===== src/rtl/instruction_fetch_unit.sv =====
// instruction_fetch_unit: PC owner and prefetch FIFO feeding decode; optional misaligned-redirect fault via IFETCH_MISALIGN_CHECK_EN
module instruction_fetch_unit #(
  parameter logic [31:0] RESET_PC   = 32'h0000_0000,
  parameter int unsigned FIFO_DEPTH = 4
) (
  input  logic                          clk,
  input  logic                          rst_n,
  output logic [31:0]                   imem_addr,
  input  logic [31:0]                   imem_instr,
  input  logic                          redirect_valid,
  input  logic [31:0]                   redirect_pc,
  output logic                          if_valid,
  input  logic                          if_ready,
  output logic [31:0]                   if_pc,
  output logic [31:0]                   if_instr,
  output logic [$clog2(FIFO_DEPTH):0]   fifo_count,
  output logic                          fetch_fault
);
  localparam int PW = $clog2(FIFO_DEPTH);
  localparam int CW = PW + 1;
`ifdef IFETCH_MISALIGN_CHECK_EN
  localparam bit CHK = 1'b1;
`else
  localparam bit CHK = 1'b0;
`endif
  typedef enum logic {FETCH, FAULT} state_e;
  state_e          state_q, state_d;
  logic [31:0]     fetch_pc_q, fetch_pc_d;
  logic [PW-1:0]   rd_ptr_q, rd_ptr_d, wr_ptr_q, wr_ptr_d;
  logic [CW-1:0]   count_q, count_d;
  logic            fault_q, fault_d;
  logic [31:0]     pc_mem    [FIFO_DEPTH];
  logic [31:0]     instr_mem [FIFO_DEPTH];
  logic            pop, push, misalign;
  logic [31:0]     redir_al;
  assign misalign   = CHK & (|redirect_pc[1:0]);
  assign redir_al   = {redirect_pc[31:2], 2'b00};
  assign if_valid   = count_q != '0;
  assign pop        = if_valid & if_ready;
  assign push       = (state_q == FETCH) & ~redirect_valid & ((count_q < CW'(FIFO_DEPTH)) | pop);
  assign imem_addr  = fetch_pc_q;
  assign if_pc      = if_valid ? pc_mem[rd_ptr_q] : 32'h0;
  assign if_instr   = if_valid ? instr_mem[rd_ptr_q] : 32'h0;
  assign fifo_count = count_q;
  assign fetch_fault = fault_q;
  // next state: a redirect flushes everything and wins over push/pop
  always_comb begin
    fetch_pc_d = redirect_valid ? redir_al : push ? fetch_pc_q + 32'd4 : fetch_pc_q;
    rd_ptr_d   = redirect_valid ? '0 : rd_ptr_q + PW'(pop);
    wr_ptr_d   = redirect_valid ? '0 : wr_ptr_q + PW'(push);
    count_d    = redirect_valid ? '0 : count_q + CW'(push) - CW'(pop);
    state_d    = redirect_valid ? (misalign ? FAULT : FETCH) : state_q;
    fault_d    = redirect_valid ? misalign : fault_q;
  end
  // control registers, dropped immediately on reset
  always_ff @(posedge clk or negedge rst_n) begin
    if (!rst_n) begin
      fetch_pc_q <= RESET_PC;
      rd_ptr_q   <= '0;
      wr_ptr_q   <= '0;
      count_q    <= '0;
      state_q    <= FETCH;
      fault_q    <= 1'b0;
    end else begin
      fetch_pc_q <= fetch_pc_d;
      rd_ptr_q   <= rd_ptr_d;
      wr_ptr_q   <= wr_ptr_d;
      count_q    <= count_d;
      state_q    <= state_d;
      fault_q    <= fault_d;
    end
  end
  // FIFO storage; stale contents are masked by count so no reset is needed
  always_ff @(posedge clk) begin
    if (push) begin
      pc_mem[wr_ptr_q]    <= fetch_pc_q;
      instr_mem[wr_ptr_q] <= imem_instr;
    end
  end
endmodule


===== config.mk =====
export PLATFORM = ihp-sg13g2
export DESIGN_NAME = instruction_fetch_unit
export DESIGN_NICKNAME = d
export VERILOG_FILES = /design/src/rtl/instruction_fetch_unit.sv
export SDC_FILE = /design/constraint.sdc
export NUM_CORES = 1
export LEC_CHECK = 0
export BUFFER_PORTS_ARGS = -buffer_cell sg13g2_buf_2
export CAP_MARGIN = 20
export CORE_MARGIN = 35
export CORE_UTILIZATION = 47
export DETAILED_ROUTE_END_ITERATION = 10
export GPL_TIMING_DRIVEN = 0
export MAX_ROUTING_LAYER = Metal4
export PLACE_DENSITY = 0.68
export SYNTH_ARGS = -nofsm -noshare
export SYNTH_HDL_FRONTEND = slang
export SYNTH_SLANG_ARGS = --single-unit
export TNS_END_PERCENT = 30

===== constraint.sdc =====
create_clock -name clk -period 1.55 [get_ports clk]
set_input_delay 0.31 -clock clk [delete_from_list [all_inputs] [get_ports clk]]
set_output_delay 0.31 -clock clk [all_outputs]
set_load 0.03 [all_outputs]

# Yosys cells after proc, flatten, opt, wreduce, memory -nomap -nowiden
# Memory sizes are Yosys's and may differ from the RTL's.
# Cells that the tools add are included.
dict set report word_totals {
  wordCells 27
  memories 2
  out_inout_bits 101
  ram_bits 256
  reg_bits 39
}
# name depth word_bits read_ports rd_ports_with_merged_regs wr line
set mem_list {}
lappend mem_list {instr_mem 4 32 1 0 1 33} ;# logic [31:0] instr_mem [FIFO_DEPTH];
lappend mem_list {pc_mem 4 32 1 0 1 32} ;# logic [31:0] pc_mem [FIFO_DEPTH];
dict set report op_classes {
  addsub 5
  magnitude_cmp 1
  n_bitwise 4
  mux 9
  n_reduce_logical 2
}
# cell n
set ops {}
lappend ops {{2-to-1 mux 32 bit} 4}
lappend ops {{adder 32 x 3 -> 32 bit (second input constant)} 1}
lappend ops {{adder 2 x 1 -> 2 bit} 2}
lappend ops {{2-to-1 mux 2 bit} 2}
lappend ops {{adder 3 x 1 -> 3 bit} 1}
lappend ops {{< comparator 3 bit (second input constant)} 1}
lappend ops {{2-to-1 mux 3 bit} 1}
lappend ops {{nonzero test 3 bit} 1}
lappend ops {{subtractor 3 x 1 -> 3 bit} 1}
lappend ops {{AND 1 bit} 2}
lappend ops {{2-to-1 mux 1 bit} 2}
lappend ops {{nonzero test 2 bit} 1}
lappend ops {{inverter 1 bit} 1}
lappend ops {{OR 1 bit} 1}

# Depth between registers and ports, before layout
# Gate-level depths: netlist of the first run.
dict set report depth {
  depth_word 7
  ltp_mapped 8
}

# Worst setup path after synthesis of the first run
# OpenSTA, ideal clock, no wires.
dict set report synth_timing {
  path_type {register -> output}
  start {reg count_q[2] (netlist: fifo_count[2])}
  end {out if_instr[22]}
  stages_incl_launch_ff 6
  path_slack_ns 0.211
  required_ns 1.240
  arrival_ns 1.029
  path_buffers 3
  path_cell_list {dfrbpq_1 -> buf_4 -> or3_1 -> buf_1 -> buf_1 -> and2_1}
}
dict set report synth_via {
  elab_chain_len 2
}
# item line
set synth_lines {}
lappend synth_lines {{from (decl)} 30} ;# logic [CW-1:0] count_q, count_d;
lappend synth_lines {{from (signal assigned)} 68} ;# count_q <= count_d;
lappend synth_lines {{nonzero test 3 bit} 38} ;# assign if_valid = count_q != '0;
lappend synth_lines {{via if_valid} 12} ;# output logic if_valid,
lappend synth_lines {{2-to-1 mux 32 bit} 43} ;# assign if_instr = if_valid ? instr_mem[rd_ptr_q] : 32'h0;
lappend synth_lines {{to (decl)} 15} ;# output logic [31:0] if_instr,
# The timed path passes the listed nets, and every way through them passes these cells.

# Worst setup path in the final report of the first run
dict set report layout_timing {
  start {reg rd_ptr_q[0]}
  end {out if_pc[13]}
}
dict set report layout_via {
  elab_chain_len 2
}
# item line
set layout_lines {}
lappend layout_lines {{from (decl)} 29} ;# logic [PW-1:0] rd_ptr_q, rd_ptr_d, wr_ptr_q, wr_ptr_d;
lappend layout_lines {{from (signal assigned)} 66} ;# rd_ptr_q <= rd_ptr_d;
lappend layout_lines {{memory read (4 x 32 bit)} --}
lappend layout_lines {{2-to-1 mux 32 bit} 42} ;# assign if_pc = if_valid ? pc_mem[rd_ptr_q] : 32'h0;
lappend layout_lines {{to (decl)} 14} ;# output logic [31:0] if_pc,
# Every way passes these cells.

==> results.md, run 1 <==
- The run finished, with violations left.
- The checks that failed: setup timing.
- The register area is 14000 um2.
- The max capacitance violation total is 0.
- The HPWL after detailed placement is 37400 um.
- For the final routed database, the setup TNS stands at -1.50 ps.
- The critical path goes through buf_8 > buf_16 > buf_16 > buf_16 > mux4_1 > and2_2 > buf_8.
- The classification of the worst-slack hold path is input pin to flop.
- The number of max-fanout violations in the final report was 0.
- In the finished design, the share of the clock period the worst path needs comes to 1.00.
- The max-slew violation count is 0.
- The number of cells after detailed placement is 1409.
- The total number of nets in the final design is 1539.
- The reported net switching power is 4.75 mW.
- The highest cell delay on the worst timing path is 220 ps.
- Setup violations remaining at the end of the flow were counted as 1.
- TritonCTS built the clock tree.
- The final clock skew is 9.16 ps.
- The critical path buffer and inverter count is 5.
- The core area is 50500 um2.
- The clock buffer count from CTS is 45.
- After the first detailed-routing iteration, the DRC count stood at 315.
- The detail route stage leaves a number of antenna-violating nets equal to 0.
- The total power consumption of the routed design is 24.8 mW.
- The length of the first detailed-routing pass in iterations is 4.
- The Yosys warning count is 1.
- The normalized max-slew margin is 0.883.
- In the layout the commonest cells are sg13g2_dfrbpq_1 (282), sg13g2_tiehi (248), sg13g2_mux2_1 (244), sg13g2_buf_2 (173), sg13g2_mux4_1 (62).
- The latest clock arrival within the worst-skew pair is 310 ps.
- The ratio of cells with drive above 1 in the final layout is 0.239.
- Dividing the detail-routed wire length by the instance count gives 33.4 um.
- The worst-case vdd ir drop is 0.0109 V.
- The leakage power is 1470 nW.
- The non-filler instance count after layout is 1474.
- The number of storage elements in the synthesis netlist is 285.
- The tap cell count is 0.
- In this run the core area contains 59 standard-cell rows.
- Clock tree synthesis selected as its root buffer the cell sg13g2_buf_8.
- The worst path required time is 1240 ps.
- The routed design has 49300 um of wire.
- The area added between synthesis and finish is 30.0%.
- The share of total power dissipated in combinational logic is 0.184.
- The endpoint class of the critical path is an output pin.
- The area occupied by multi-input gates is 9220 um2.
- The maximum operating frequency is 645 MHz.
- The critical path is of the flop to output pin type.
- The number of global-route vias before repair came to 9258.
- Of all nets on the critical path, the largest fanout is 8.
- The total clock sinks is 285.
- For this design the ratio of total power to cell area is 788 nW/um2.
- Synthesis produced 937 cells.
- The slowest cell on the critical path is sg13g2_mux4_1.
- The per-cell via count in the routed design is 5.63.
- Fill cells in the final layout number 2309.
- The global placement routability congestion is 0.654.
- The all-layer global routing usage is 0.0988.
- The first-pass GRT wire length is 72600 um.
- The library cell used most frequently in the layout, excluding fill and tap cells, is sg13g2_dfrbpq_1.
- For this run, design rule violations remaining after detail routing come to 0.
- Buffers placed on the I/O ports in this run total 160.
- In this run the vertical extent of the chip is 297 um.
- The share of total power dissipated in the clock network is 0.259.
- Across all setup checks in the final design, the least slack found is -1.50 ps.
- Of the total power, the share spent switching nets is 0.192.
- Setup repair after global routing could not meet its margin everywhere.
- The clock slew at the register clock pins of the worst setup and hold paths is 30 ps.
- The slew at the pin closest to its max-slew limit is 293 ps.
- In the synthesized netlist the dominant register cell turns out to be sg13g2_dfrbpq_1.
- The initial antenna violation count is 0.
- The sequential fraction of the synthesis area is 0.577.
- The distinct cell type count of the synthesized netlist is 36.
- Broken down by cell family, the worst path's largest delay share belongs to buffers and inverters.
- In this run the count of I/O pins placed on the die edge is 169.
- The launching element type of the critical path is a flop.
- The detailed router placed 8302 vias in this run.
- Counting I/O delays and the setup requirement, the final critical path takes 1550 ps.
- The die width is 297 um.
- The longest clock path from root to sink contains 3 buffers.
- The number of antenna diodes is 0.
- The cell seen most often among critical-path stages is sg13g2_buf_16.
- In this run the number of H-tree levels came out at 3.
- The number of hold violations in the final report is 0.
- Of the total power, registers draw 0.557.
- The leftover overflow at the end of global routing is 0.
- The pin count of the biggest net entering global routing is 9.
- The mapped cell area is 24200 um2.
- The average cell area after synthesis is 25.8 um2.
- The die area is 88200 um2.
- The arrival time at the worst endpoint is 1240 ps.
- The effective utilization at floorplan is 0.479.
- The cell internal power dissipation is 20.0 mW.
## Yosys cell counts (2+ instances only)
cell type | number | area share
sg13g2_nor4_1 | 8 | 0.0036
sg13g2_and4_1 | 4 | 0.0024
sg13g2_mux2_2 | 4 | 0.0033
sg13g2_o21ai_1 | 31 | 0.012
sg13g2_nor3_1 | 2 | 0.00075
sg13g2_or3_1 | 2 | 0.0010
sg13g2_buf_2 | 47 | 0.018
sg13g2_inv_1 | 3 | 0.00067
sg13g2_dfrbpq_1 | 285 | 0.58
sg13g2_nor2b_1 | 2 | 0.00075
sg13g2_nand3_1 | 10 | 0.0037
sg13g2_nand2_1 | 44 | 0.013
sg13g2_nand4_1 | 9 | 0.0040
sg13g2_buf_4 | 4 | 0.0024
sg13g2_buf_1 | 37 | 0.011
sg13g2_mux2_1 | 244 | 0.18
sg13g2_xnor2_1 | 16 | 0.0096
sg13g2_buf_8 | 8 | 0.0078
sg13g2_and2_1 | 68 | 0.025
sg13g2_nand2b_1 | 2 | 0.00075
sg13g2_a21oi_1 | 2 | 0.00075
sg13g2_mux4_1 | 62 | 0.098
sg13g2_nor2_1 | 13 | 0.0039
sg13g2_xor2_1 | 18 | 0.011
## per-layer routing
metal   track usage  vias to the layer above  wire, um
Metal2        0.173                     3811     27000
Metal1            -                     4444         -
Metal5            -                        -         0
Metal4            0                        0       194
Metal3        0.118                       47     22000
## worst min-delay path, stage by stage
cell	delay (ps)
sg13g2_buf_2	60
sg13g2_nand2_1	30
sg13g2_o21ai_1	40
## cell families after synthesis
| group | share of synthesized area |
|---|---|
| multiplexers | 0.284 |
| flip-flops | 0.577 |
| AND/OR/NAND/NOR | 0.0634 |
| buffers and inverters | 0.0427 |
| XOR/XNOR | 0.0204 |
| AO/OA/AOI/OAI | 0.0124 |
| other | 0.000600 |
## sequential cells by signal, summed over array words and instances, names as in the netlist
register,cells
instr_mem,128
imem_addr,30
rd_ptr_q,2
wr_ptr_q,2
pc_mem,120
fifo_count,3
## what timing repair did
action	4_1_cts	5_1_grt
gates resized for setup	161	58
setup endpoints to repair	265	243
pin swaps	9	8
setup buffers	11	7
hold buffers	0	0
## layout make-up
cell class | instances | area share
Buffer | 96 | 0.0403
Tie cell | 253 | 0.0583
Multi-Input combinational cell | 548 | 0.293
Sequential cell | 285 | 0.444
Clock buffer | 50 | 0.0651
Inverter | 3 | 0.000519
Timing Repair Buffer | 239 | 0.0990
## final timing paths
kind,startpoint,to,slack [ps],cells after the start
min in group asynchronous,rst_n,imem_addr[8],410,2
worst max-delay path,rd_ptr_q[0],if_pc[13],-1,7
worst min-delay path,redirect_pc[22],imem_addr[22],160,3
max in group asynchronous,rst_n,imem_addr[27],570,4
worst min register to register,pc_mem[3][24],pc_mem[3][24],300,2
worst max register to register,wr_ptr_q[0],pc_mem[0][8],80,6
## power by group through the flow
stage                     combinational, mW  clock, mW  sequential (mW)
after CTS                              4.48       6.47             13.8
final                                  4.56       6.42             13.8
after global placement                 3.90          0             13.9
after global routing                   4.89       6.73             14.0
after detailed placement               4.03          0             13.9
after floorplan                        2.95          0             13.7
## through the flow
step | hold WS (ps) | util | worst slack [ps] | instance area, um2
2_1_floorplan | 262 | - | 211 | 26000
3_3_place_gp | 285 | 0.544 | -97.3 | 27500
3_5_place_dp | 297 | 0.553 | -530 | 27900
4_1_cts | 140 | 0.616 | -37.4 | 31100
5_1_grt | 138 | 0.623 | -85.2 | 31500
6_report | 163 | 0.623 | -1.50 | 31500
Note: power is estimated with default switching activity, not from simulation.
==> inputs of run 2 (changes only) <==
--- a/config.mk
+++ b/config.mk
@@ -8,11 +8,11 @@
 export BUFFER_PORTS_ARGS = -buffer_cell sg13g2_buf_2
 export CAP_MARGIN = 20
 export CORE_MARGIN = 35
-export CORE_UTILIZATION = 47
+export CORE_UTILIZATION = 55
 export DETAILED_ROUTE_END_ITERATION = 10
 export GPL_TIMING_DRIVEN = 0
 export MAX_ROUTING_LAYER = Metal4
-export PLACE_DENSITY = 0.68
+export PLACE_DENSITY = 0.78
 export SYNTH_ARGS = -nofsm -noshare
 export SYNTH_HDL_FRONTEND = slang
 export SYNTH_SLANG_ARGS = --single-unit
==> run 2 against run 1 <==
Net effect:
- highest routed layer unchanged
- clock-buffer cell count unchanged
- the run still ends with setup timing unresolved
- sequential power about the same
- die area down 11%
- non-clock buffer count decreased by 9
- fmax decreased by 0.22%
- total power down 0.16%
- critical endpoint is now if_instr[13]
- via count rose by 0.40%
- register-to-register slack worse by 50 ps
- global-route usage grew 1.3 points
- hold slack better by 2.5 ps
- critical path depth unchanged
- first-iteration DRC count is 1.6% higher
==> results.md, run 2 (synthesis gave the netlist of run 1 again) <==
- The worst min-delay path startpoint is redirect_pc[3] (was redirect_pc[22]).
- The per-cell via count in the routed design is 5.69 (was 5.63).
- The slowest cell on the critical path is sg13g2_mux4_1 (unchanged).
- The number of inserted filler cells in the final layout came to 1694 (was 2309).
- The latest clock arrival within the worst-skew pair was 310 ps (about the same).
- RSZ-0062 raised after global routing: yes (unchanged).
- The highest cell delay on the worst timing path is 230 ps (was 220 ps).
- The pin count of the biggest net entering global routing came to 9 (unchanged).
- The total number of nets in the final design came to 1530 (was 1539).
- The ratio of cells with drive above 1 in the final layout came to 0.238 (was 0.239).
- The tap cell count is 0 (unchanged).
- The number of max-fanout violations in the final report is 0 (unchanged).
- The initial antenna violation count is 0 (unchanged).
- The power density over cell area is 789 nW/um2 (was 788 nW/um2).
- The post-route clock period utilization was 1.00 (about the same).
- Commonest cells after routing, fill and taps aside: sg13g2_dfrbpq_1 (282), sg13g2_tiehi (248), sg13g2_mux2_1 (244), sg13g2_buf_2 (171) (was sg13g2_dfrbpq_1 (282), sg13g2_tiehi (248), sg13g2_mux2_1 (244), sg13g2_buf_2 (173), sg13g2_mux4_1 (62)).
- The startpoint of the lowest-slack register-to-register path was imem_addr[9] (was wr_ptr_q[0]).
- The clock slew at the register clock pins of the worst setup and hold paths came to 30 ps (about the same).
- The average wire per cell in the routed design is 33.5 um (was 33.4 um).
- The fraction of Metal4 tracks used by global routing is 0.0000549 (was 0).
- The most frequent standard cell in the layout excluding fill and tap cells is sg13g2_dfrbpq_1 (unchanged).
- The global-route Metal2 utilization is 0.205 (was 0.173).
- The residual DRC count is 0 (unchanged).
- The launching element type of the critical path is a flop (unchanged).
- The wire length reported by the detailed router came to 49000 um (was 49300 um).
- The TritonCTS clock tree is built (unchanged).
- The minimum clock period after layout is 1550 ps (about the same).
- The maximum fanout count along the critical path is 8 (unchanged).
- The routed via count came to 8335 (was 8302).
- The endpoint class of the critical path is an output pin (unchanged).
- The minimum setup slack among reg-to-reg paths is 30 ps (was 80 ps).
- The critical path buffer and inverter count is 5 (unchanged).
- The total clock sinks came to 285 (unchanged).
- The number of antenna diodes was 0 (unchanged).
- The arrival time at the worst endpoint is 1240 ps (about the same).
- The buffer type at the clock tree root is sg13g2_buf_8 (unchanged).
- The largest delay contributor family on the critical path is buffers and inverters (unchanged).
- The clock buffer count from CTS came to 45 (unchanged).
- The cell seen most often among critical-path stages is sg13g2_buf_8 (was sg13g2_buf_16).
- The maximum operating frequency is 643 MHz (was 645 MHz).
- The number of hold buffers added after cts is 0 (unchanged).
- The first-pass GRT wire length is 71800 um (was 72600 um).
- The max-slew violation count is 0 (unchanged).
- The setup violation total in the final timing report was 1 (unchanged).
- The leakage power came to 994 nW (was 1470 nW).
- The I/O pin count is 169 (unchanged).
- The all-layer global routing usage is 0.112 (was 0.0988).
- The routing layer with the top usage in global route is Metal2 (unchanged).
- The number of H-tree levels is 3 (unchanged).
- The length of the first detailed-routing pass in iterations is 4 (unchanged).
- The HPWL after detailed placement is 37300 um (was 37400 um).
- The violation count after the first detailed-route iteration came to 320 (was 315).
- The category of the most critical setup path was flop to output pin (unchanged).
- The post-route antenna net violation count is 0 (unchanged).
- The number of flip-flops in the largest register is 128 (unchanged).
- The count of buffers inserted at the top-level ports came to 160 (unchanged).
- The number of hold violations in the final report came to 0 (unchanged).
- The classification of the worst-slack hold path is input pin to flop (unchanged).
- The slew at the pin closest to its max-slew limit is 432 ps (was 293 ps).
- Result of the run: finished, violations left (unchanged).
- The reg-to-reg critical path endpoint is imem_addr[28] (was pc_mem[0][8]).
- The final clock skew is 10.2 ps (was 9.16 ps).
- The normalized max-slew margin is 0.828 (was 0.883).
- The worst-case vdd ir drop is 0.0128 V (was 0.0109 V).
- Violated checks: setup timing (unchanged).
- The worst hold-check slack was 165 ps (was 163 ps).
- The cell count of the worst hold path is 3 (unchanged).
- The routing usage on Metal3 came to 0.126 (was 0.118).
- The core area is 42700 um2 (was 50500 um2).
- The depth of the critical timing path with buffers and inverters included is 7 (unchanged).
- The die area is 78300 um2 (was 88200 um2).
- The die width came to 280 um (was 297 um).
- The worst-case clock buffer depth is 3 (unchanged).
- The leftover overflow at the end of global routing came to 0 (unchanged).
- The floorplan die height is 280 um (was 297 um).
- The standard-cell row count is 54 (was 59).
- The register containing the most flip-flops in the final layout is instr_mem (unchanged).
- The worst slack at placement is -502 ps (was -530 ps).
- The end point of the most critical hold path was imem_addr[3] (was imem_addr[22]).
- The effective utilization at floorplan is 0.567 (was 0.479).
- The max capacitance violation total is 0 (unchanged).
- The total power consumption of the routed design was 24.7 mW (was 24.8 mW).
- CP cell instances: buf_8 > buf_16 > buf_8 > buf_16 > mux4_1 > and2_1 > buf_8 (was buf_8 > buf_16 > buf_16 > buf_16 > mux4_1 > and2_2 > buf_8).
- The number of global-route vias before repair is 9194 (was 9258).
- The worst-case reg-to-reg path depth is 9 (was 6).
- The area added between synthesis and finish is 29.5% (was 30.0%).
- The global placement routability congestion was 0.658 (was 0.654).
- The final worst setup slack is -4.85 ps (was -1.50 ps).
- The worst path required time is 1240 ps (about the same).
run 2: cell count changes in the layout (fill, tap and decap cells not counted), sizes merged:
cell,change
buf,-9
run 2: final cells by class:
| class | instances | area [um2] | share of cell area |
|---|---|---|---|
| Tie cell | 253 | 1840 | 0.0586 |
| Multi-Input combinational cell | 548 | 9250 | 0.295 |
| Sequential cell | 285 | 14000 | 0.446 |
| Timing Repair Buffer | 230 | 3030 | 0.0967 |
| Buffer | 96 | 1190 | 0.0380 |
| Inverter | 3 | 16.3 | 0.000521 |
| Clock buffer | 50 | 2050 | 0.0654 |
run 2: worst max-delay path by stage:
stage | start | slack (ps) | endpoint
after floorplan | fifo_count[2] | 210 | if_instr[22]
after global placement | fifo_count[2] | -70 | if_pc[13]
after detailed placement | rd_ptr_q[0] | -500 | if_pc[13]
after CTS | rd_ptr_q[0] | -40 | if_pc[7]
after global routing | rd_ptr_q[0] | -90 | if_pc[7]
final | rd_ptr_q[0] | -5 | if_instr[13]
run 2: report_power, final:
part	total (mW)	switching [mW]	internal [mW]
sequential	13.8	0.800	13.0
combinational	4.54	1.78	2.76
clock	6.37	2.16	4.21
run 2: metal layers:
layer   part of all wire  wire [um]
Metal5                 0          0
Metal4             0.011        543
Metal3              0.43      21100
Metal2              0.56      27400
run 2: repair_timing:
action | in CTS | in global routing
resized for setup | 169 | 46
pin swaps | 10 | 8
setup buffers | 7 | 2
setup endpoints to repair | 263 | 215
gates cloned | 0 | 0
run 2: worst min-delay path, stage by stage:
cell            delay, ps
sg13g2_buf_2           60
sg13g2_nand2_1         40
sg13g2_o21ai_1         40
run 2: through the flow:
step	instance area [um2]	TNS, ps	std cells	util
4_1_cts	31100	-773	1463	0.728
5_1_grt	31300	-2610	1465	0.734
3_5_place_dp	27900	-48960	1409	0.654
2_1_floorplan	26000	0	1188	-
6_report	31300	-4.85	1465	0.734
3_3_place_gp	27500	-333	1348	0.643
==> inputs of run 3 (changes only) <==
--- a/config.mk
+++ b/config.mk
@@ -7,12 +7,14 @@
 export LEC_CHECK = 0
 export BUFFER_PORTS_ARGS = -buffer_cell sg13g2_buf_2
 export CAP_MARGIN = 20
+export CELL_PAD_IN_SITES_DETAIL_PLACEMENT = 0
+export CELL_PAD_IN_SITES_GLOBAL_PLACEMENT = 1
 export CORE_MARGIN = 35
-export CORE_UTILIZATION = 55
+export CORE_UTILIZATION = 50
 export DETAILED_ROUTE_END_ITERATION = 10
 export GPL_TIMING_DRIVEN = 0
 export MAX_ROUTING_LAYER = Metal4
-export PLACE_DENSITY = 0.78
+export PLACE_DENSITY_LB_ADDON = 0.1
 export SYNTH_ARGS = -nofsm -noshare
 export SYNTH_HDL_FRONTEND = slang
 export SYNTH_SLANG_ARGS = --single-unit
==> run 3 against run 2 <==
Net effect:
- the flow now finishes without violations
- combinational power grew 4%
- critical path type unchanged
- global-route usage down 0.80 points
- final cell count increased by 0.20%
- first-iteration DRC count is 11% lower
- critical path depth fell by 1
- via count fell by 1.7%
- clock power barely moved
- sequential power barely moved
- largest power group unchanged
- flip-flop and latch count is the same
- register-to-register slack improved by 50 ps
==> results.md, run 3 (synthesis gave the netlist of run 1 again) <==
- The setup violation total in the final timing report came to 0 (was 1).
- The critical path buffer and inverter count is 4 (was 5).
- The routing layer with the top usage in global route is Metal2 (unchanged).
- The worst hold-check slack is 164 ps (was 165 ps).
- The floorplan die height is 290 um (was 280 um).
- The routed via count is 8196 (was 8335).
- The fraction of Metal4 tracks used by global routing came to 0.00124 (was 0.0000549).
- The standard-cell row count came to 57 (was 54).
- The area added between synthesis and finish is 31.1% (was 29.5%).
- The number of hold violations in the final report is 0 (unchanged).
- The buffer type at the clock tree root is sg13g2_buf_8 (unchanged).
- The most frequent standard cell in the layout excluding fill and tap cells is sg13g2_dfrbpq_1 (unchanged).
- The maximum fanout count along the critical path was 8 (unchanged).
- The max-slew violation count is 0 (unchanged).
- The minimum clock period after layout is 1520 ps (was 1550 ps).
- The number of antenna diodes is 0 (unchanged).
- The final clock skew is 7.28 ps (was 10.2 ps).
- The global placement routability congestion is 0.641 (was 0.658).
- The worst-case vdd ir drop is 0.0101 V (was 0.0128 V).
- The clock slew at the register clock pins of the worst setup and hold paths is 30 ps (about the same).
- The clock buffer count from CTS is 45 (unchanged).
- The maximum operating frequency came to 658 MHz (was 643 MHz).
- The number of H-tree levels is 3 (unchanged).
- The slowest cell on the critical path is sg13g2_mux4_1 (unchanged).
- The worst slack at placement is -546 ps (was -502 ps).
- The violation count after the first detailed-route iteration was 286 (was 320).
- The routing usage on Metal3 is 0.122 (was 0.126).
- The core area is 47400 um2 (was 42700 um2).
- The max capacitance violation total is 0 (unchanged).
- The worst-case clock buffer depth is 3 (unchanged).
- The average wire per cell in the routed design was 33.6 um (was 33.5 um).
- The slew at the pin closest to its max-slew limit is 399 ps (was 432 ps).
- The number of max-fanout violations in the final report was 0 (unchanged).
- The endpoint class of the critical path is an output pin (unchanged).
- RSZ-0062 raised after global routing: yes (unchanged).
- The leakage power was 1260 nW (was 994 nW).
- The die area was 84100 um2 (was 78300 um2).
- The worst path required time is 1240 ps (about the same).
- The ratio of cells with drive above 1 in the final layout was 0.242 (was 0.238).
- The die width is 290 um (was 280 um).
- The number of hold buffers added after cts is 0 (unchanged).
- The total power consumption of the routed design is 24.9 mW (was 24.7 mW).
- The cell seen most often among critical-path stages is sg13g2_buf_16 (was sg13g2_buf_8).
- The number of inserted filler cells in the final layout is 2082 (was 1694).
- The HPWL after detailed placement is 37500 um (was 37300 um).
- The final worst setup slack was 30.5 ps (was -4.85 ps).
- The post-route clock period utilization is 0.980 (was 1.00).
- The first-pass GRT wire length is 72400 um (was 71800 um).
- The I/O pin count is 169 (unchanged).
- The initial antenna violation count was 0 (unchanged).
- The global-route Metal2 utilization is 0.183 (was 0.205).
- Result of the run: finished, final reports clean (was finished, violations left).
- The total number of nets in the final design came to 1533 (was 1530).
- The per-cell via count in the routed design is 5.58 (was 5.69).
- CP cell instances: buf_16 > buf_16 > buf_16 > mux4_1 > and2_1 > buf_8 (was buf_8 > buf_16 > buf_8 > buf_16 > mux4_1 > and2_1 > buf_8).
- The latest clock arrival within the worst-skew pair is 310 ps (about the same).
- The number of global-route vias before repair is 9266 (was 9194).
- The pin count of the biggest net entering global routing was 9 (unchanged).
- The power density over cell area is 784 nW/um2 (was 789 nW/um2).
- The leftover overflow at the end of global routing is 0 (unchanged).
- The post-layout utilization of the core is 0.670 (was 0.734).
- The effective utilization at floorplan is 0.511 (was 0.567).
- The normalized max-slew margin is 0.841 (was 0.828).
- The post-route antenna net violation count is 0 (unchanged).
- The category of the most critical setup path is flop to output pin (unchanged).
- Commonest cells after routing, fill and taps aside: sg13g2_dfrbpq_1 (281), sg13g2_tiehi (248), sg13g2_mux2_1 (244), sg13g2_buf_2 (167), sg13g2_buf_8 (75) (was sg13g2_dfrbpq_1 (282), sg13g2_tiehi (248), sg13g2_mux2_1 (244), sg13g2_buf_2 (171)).
- The all-layer global routing usage is 0.104 (was 0.112).
- The number of flip-flops in the largest register came to 128 (unchanged).
- The largest delay contributor family on the critical path was buffers and inverters (unchanged).
- The count of buffers inserted at the top-level ports is 160 (unchanged).
- The arrival time at the worst endpoint was 1210 ps (was 1240 ps).
- The length of the first detailed-routing pass in iterations is 4 (unchanged).
- The launching element type of the critical path is a flop (unchanged).
- The classification of the worst-slack hold path is input pin to flop (unchanged).
- The residual DRC count is 0 (unchanged).
- The TritonCTS clock tree is built (unchanged).
- The setup TNS is 0 ps (was -4.85 ps).
- The total clock sinks is 285 (unchanged).
- The wire length reported by the detailed router came to 49300 um (was 49000 um).
- The register containing the most flip-flops in the final layout was instr_mem (unchanged).
- The highest cell delay on the worst timing path came to 230 ps (about the same).
- The tap cell count came to 0 (unchanged).
## run 3: cell count changes in the layout (fill, tap and decap cells not counted)
cell and delta:
sg13g2_buf_2 -4, sg13g2_dfrbpq_1 -1, sg13g2_nor4_2 -4, sg13g2_dfrbpq_2 +1, sg13g2_and2_1 -5, sg13g2_and2_2 +5, sg13g2_nor4_1 +4, sg13g2_buf_16 +6
sg13g2_buf_1 -1, sg13g2_buf_4 -17, sg13g2_buf_8 +19
## run 3: cell type report
cell class	count	area [um2]	area share
inverters	3	16.3	0.000514
plain buffers	95	1320	0.0415
repair buffers	234	3340	0.105
flip-flops and latches	285	14000	0.440
multi-input cells	548	9220	0.290
tie cells	253	1840	0.0578
clock buffers	50	2050	0.0646
## run 3: power by group
| group | internal (mW) | switching, mW |
|---|---|---|
| logic | 2.94 | 1.78 |
| registers | 13.0 | 0.782 |
| clock network | 4.21 | 2.14 |
| total | 20.2 | 4.70 |
## run 3: stage by stage
stage / instances / area, um2
2_1_floorplan: 1188 / 26000
3_3_place_gp: 1348 / 27500
3_5_place_dp: 1409 / 27900
4_1_cts: 1466 / 31500
5_1_grt: 1468 / 31700
6_report: 1468 / 31700
## run 3: what timing repair did
| action | in CTS | in global routing |
|---|---|---|
| endpoints found under the setup margin | 262 | 189 |
| setup buffers | 10 | 3 |
| gates resized for setup | 213 | 41 |
| pin swaps | 24 | 15 |
## run 3: per-layer routing
| layer | wire (um) | vias to the layer above | part of all wire |
|---|---|---|---|
| Metal3 | 21500 | 30 | 0.44 |
| Metal1 | - | 4442 | - |
| Metal5 | 0 | - | 0 |
| Metal2 | 27500 | 3724 | 0.56 |
| Metal4 | 296 | 0 | 0.0060 |
## run 3: path summary, 6_finish.rpt
path                            startpoint       endpoint  slack [ps]  cells past startpoint
setup / recovery               rd_ptr_q[0]      if_pc[12]          30                      6
hold / removal             redirect_pc[15]  imem_addr[15]         160                      3
setup reg to reg              imem_addr[9]  imem_addr[29]          80                      9
hold reg to reg              pc_mem[3][24]  pc_mem[3][24]         300                      2
max in group asynchronous            rst_n   imem_addr[3]         260                      5
min in group asynchronous            rst_n    wr_ptr_q[1]         410                      2
## run 3: worst min-delay path, cell delays in order
cell and delay [ps]:
sg13g2_buf_2 60, sg13g2_nand2_1 30, sg13g2_o21ai_1 40
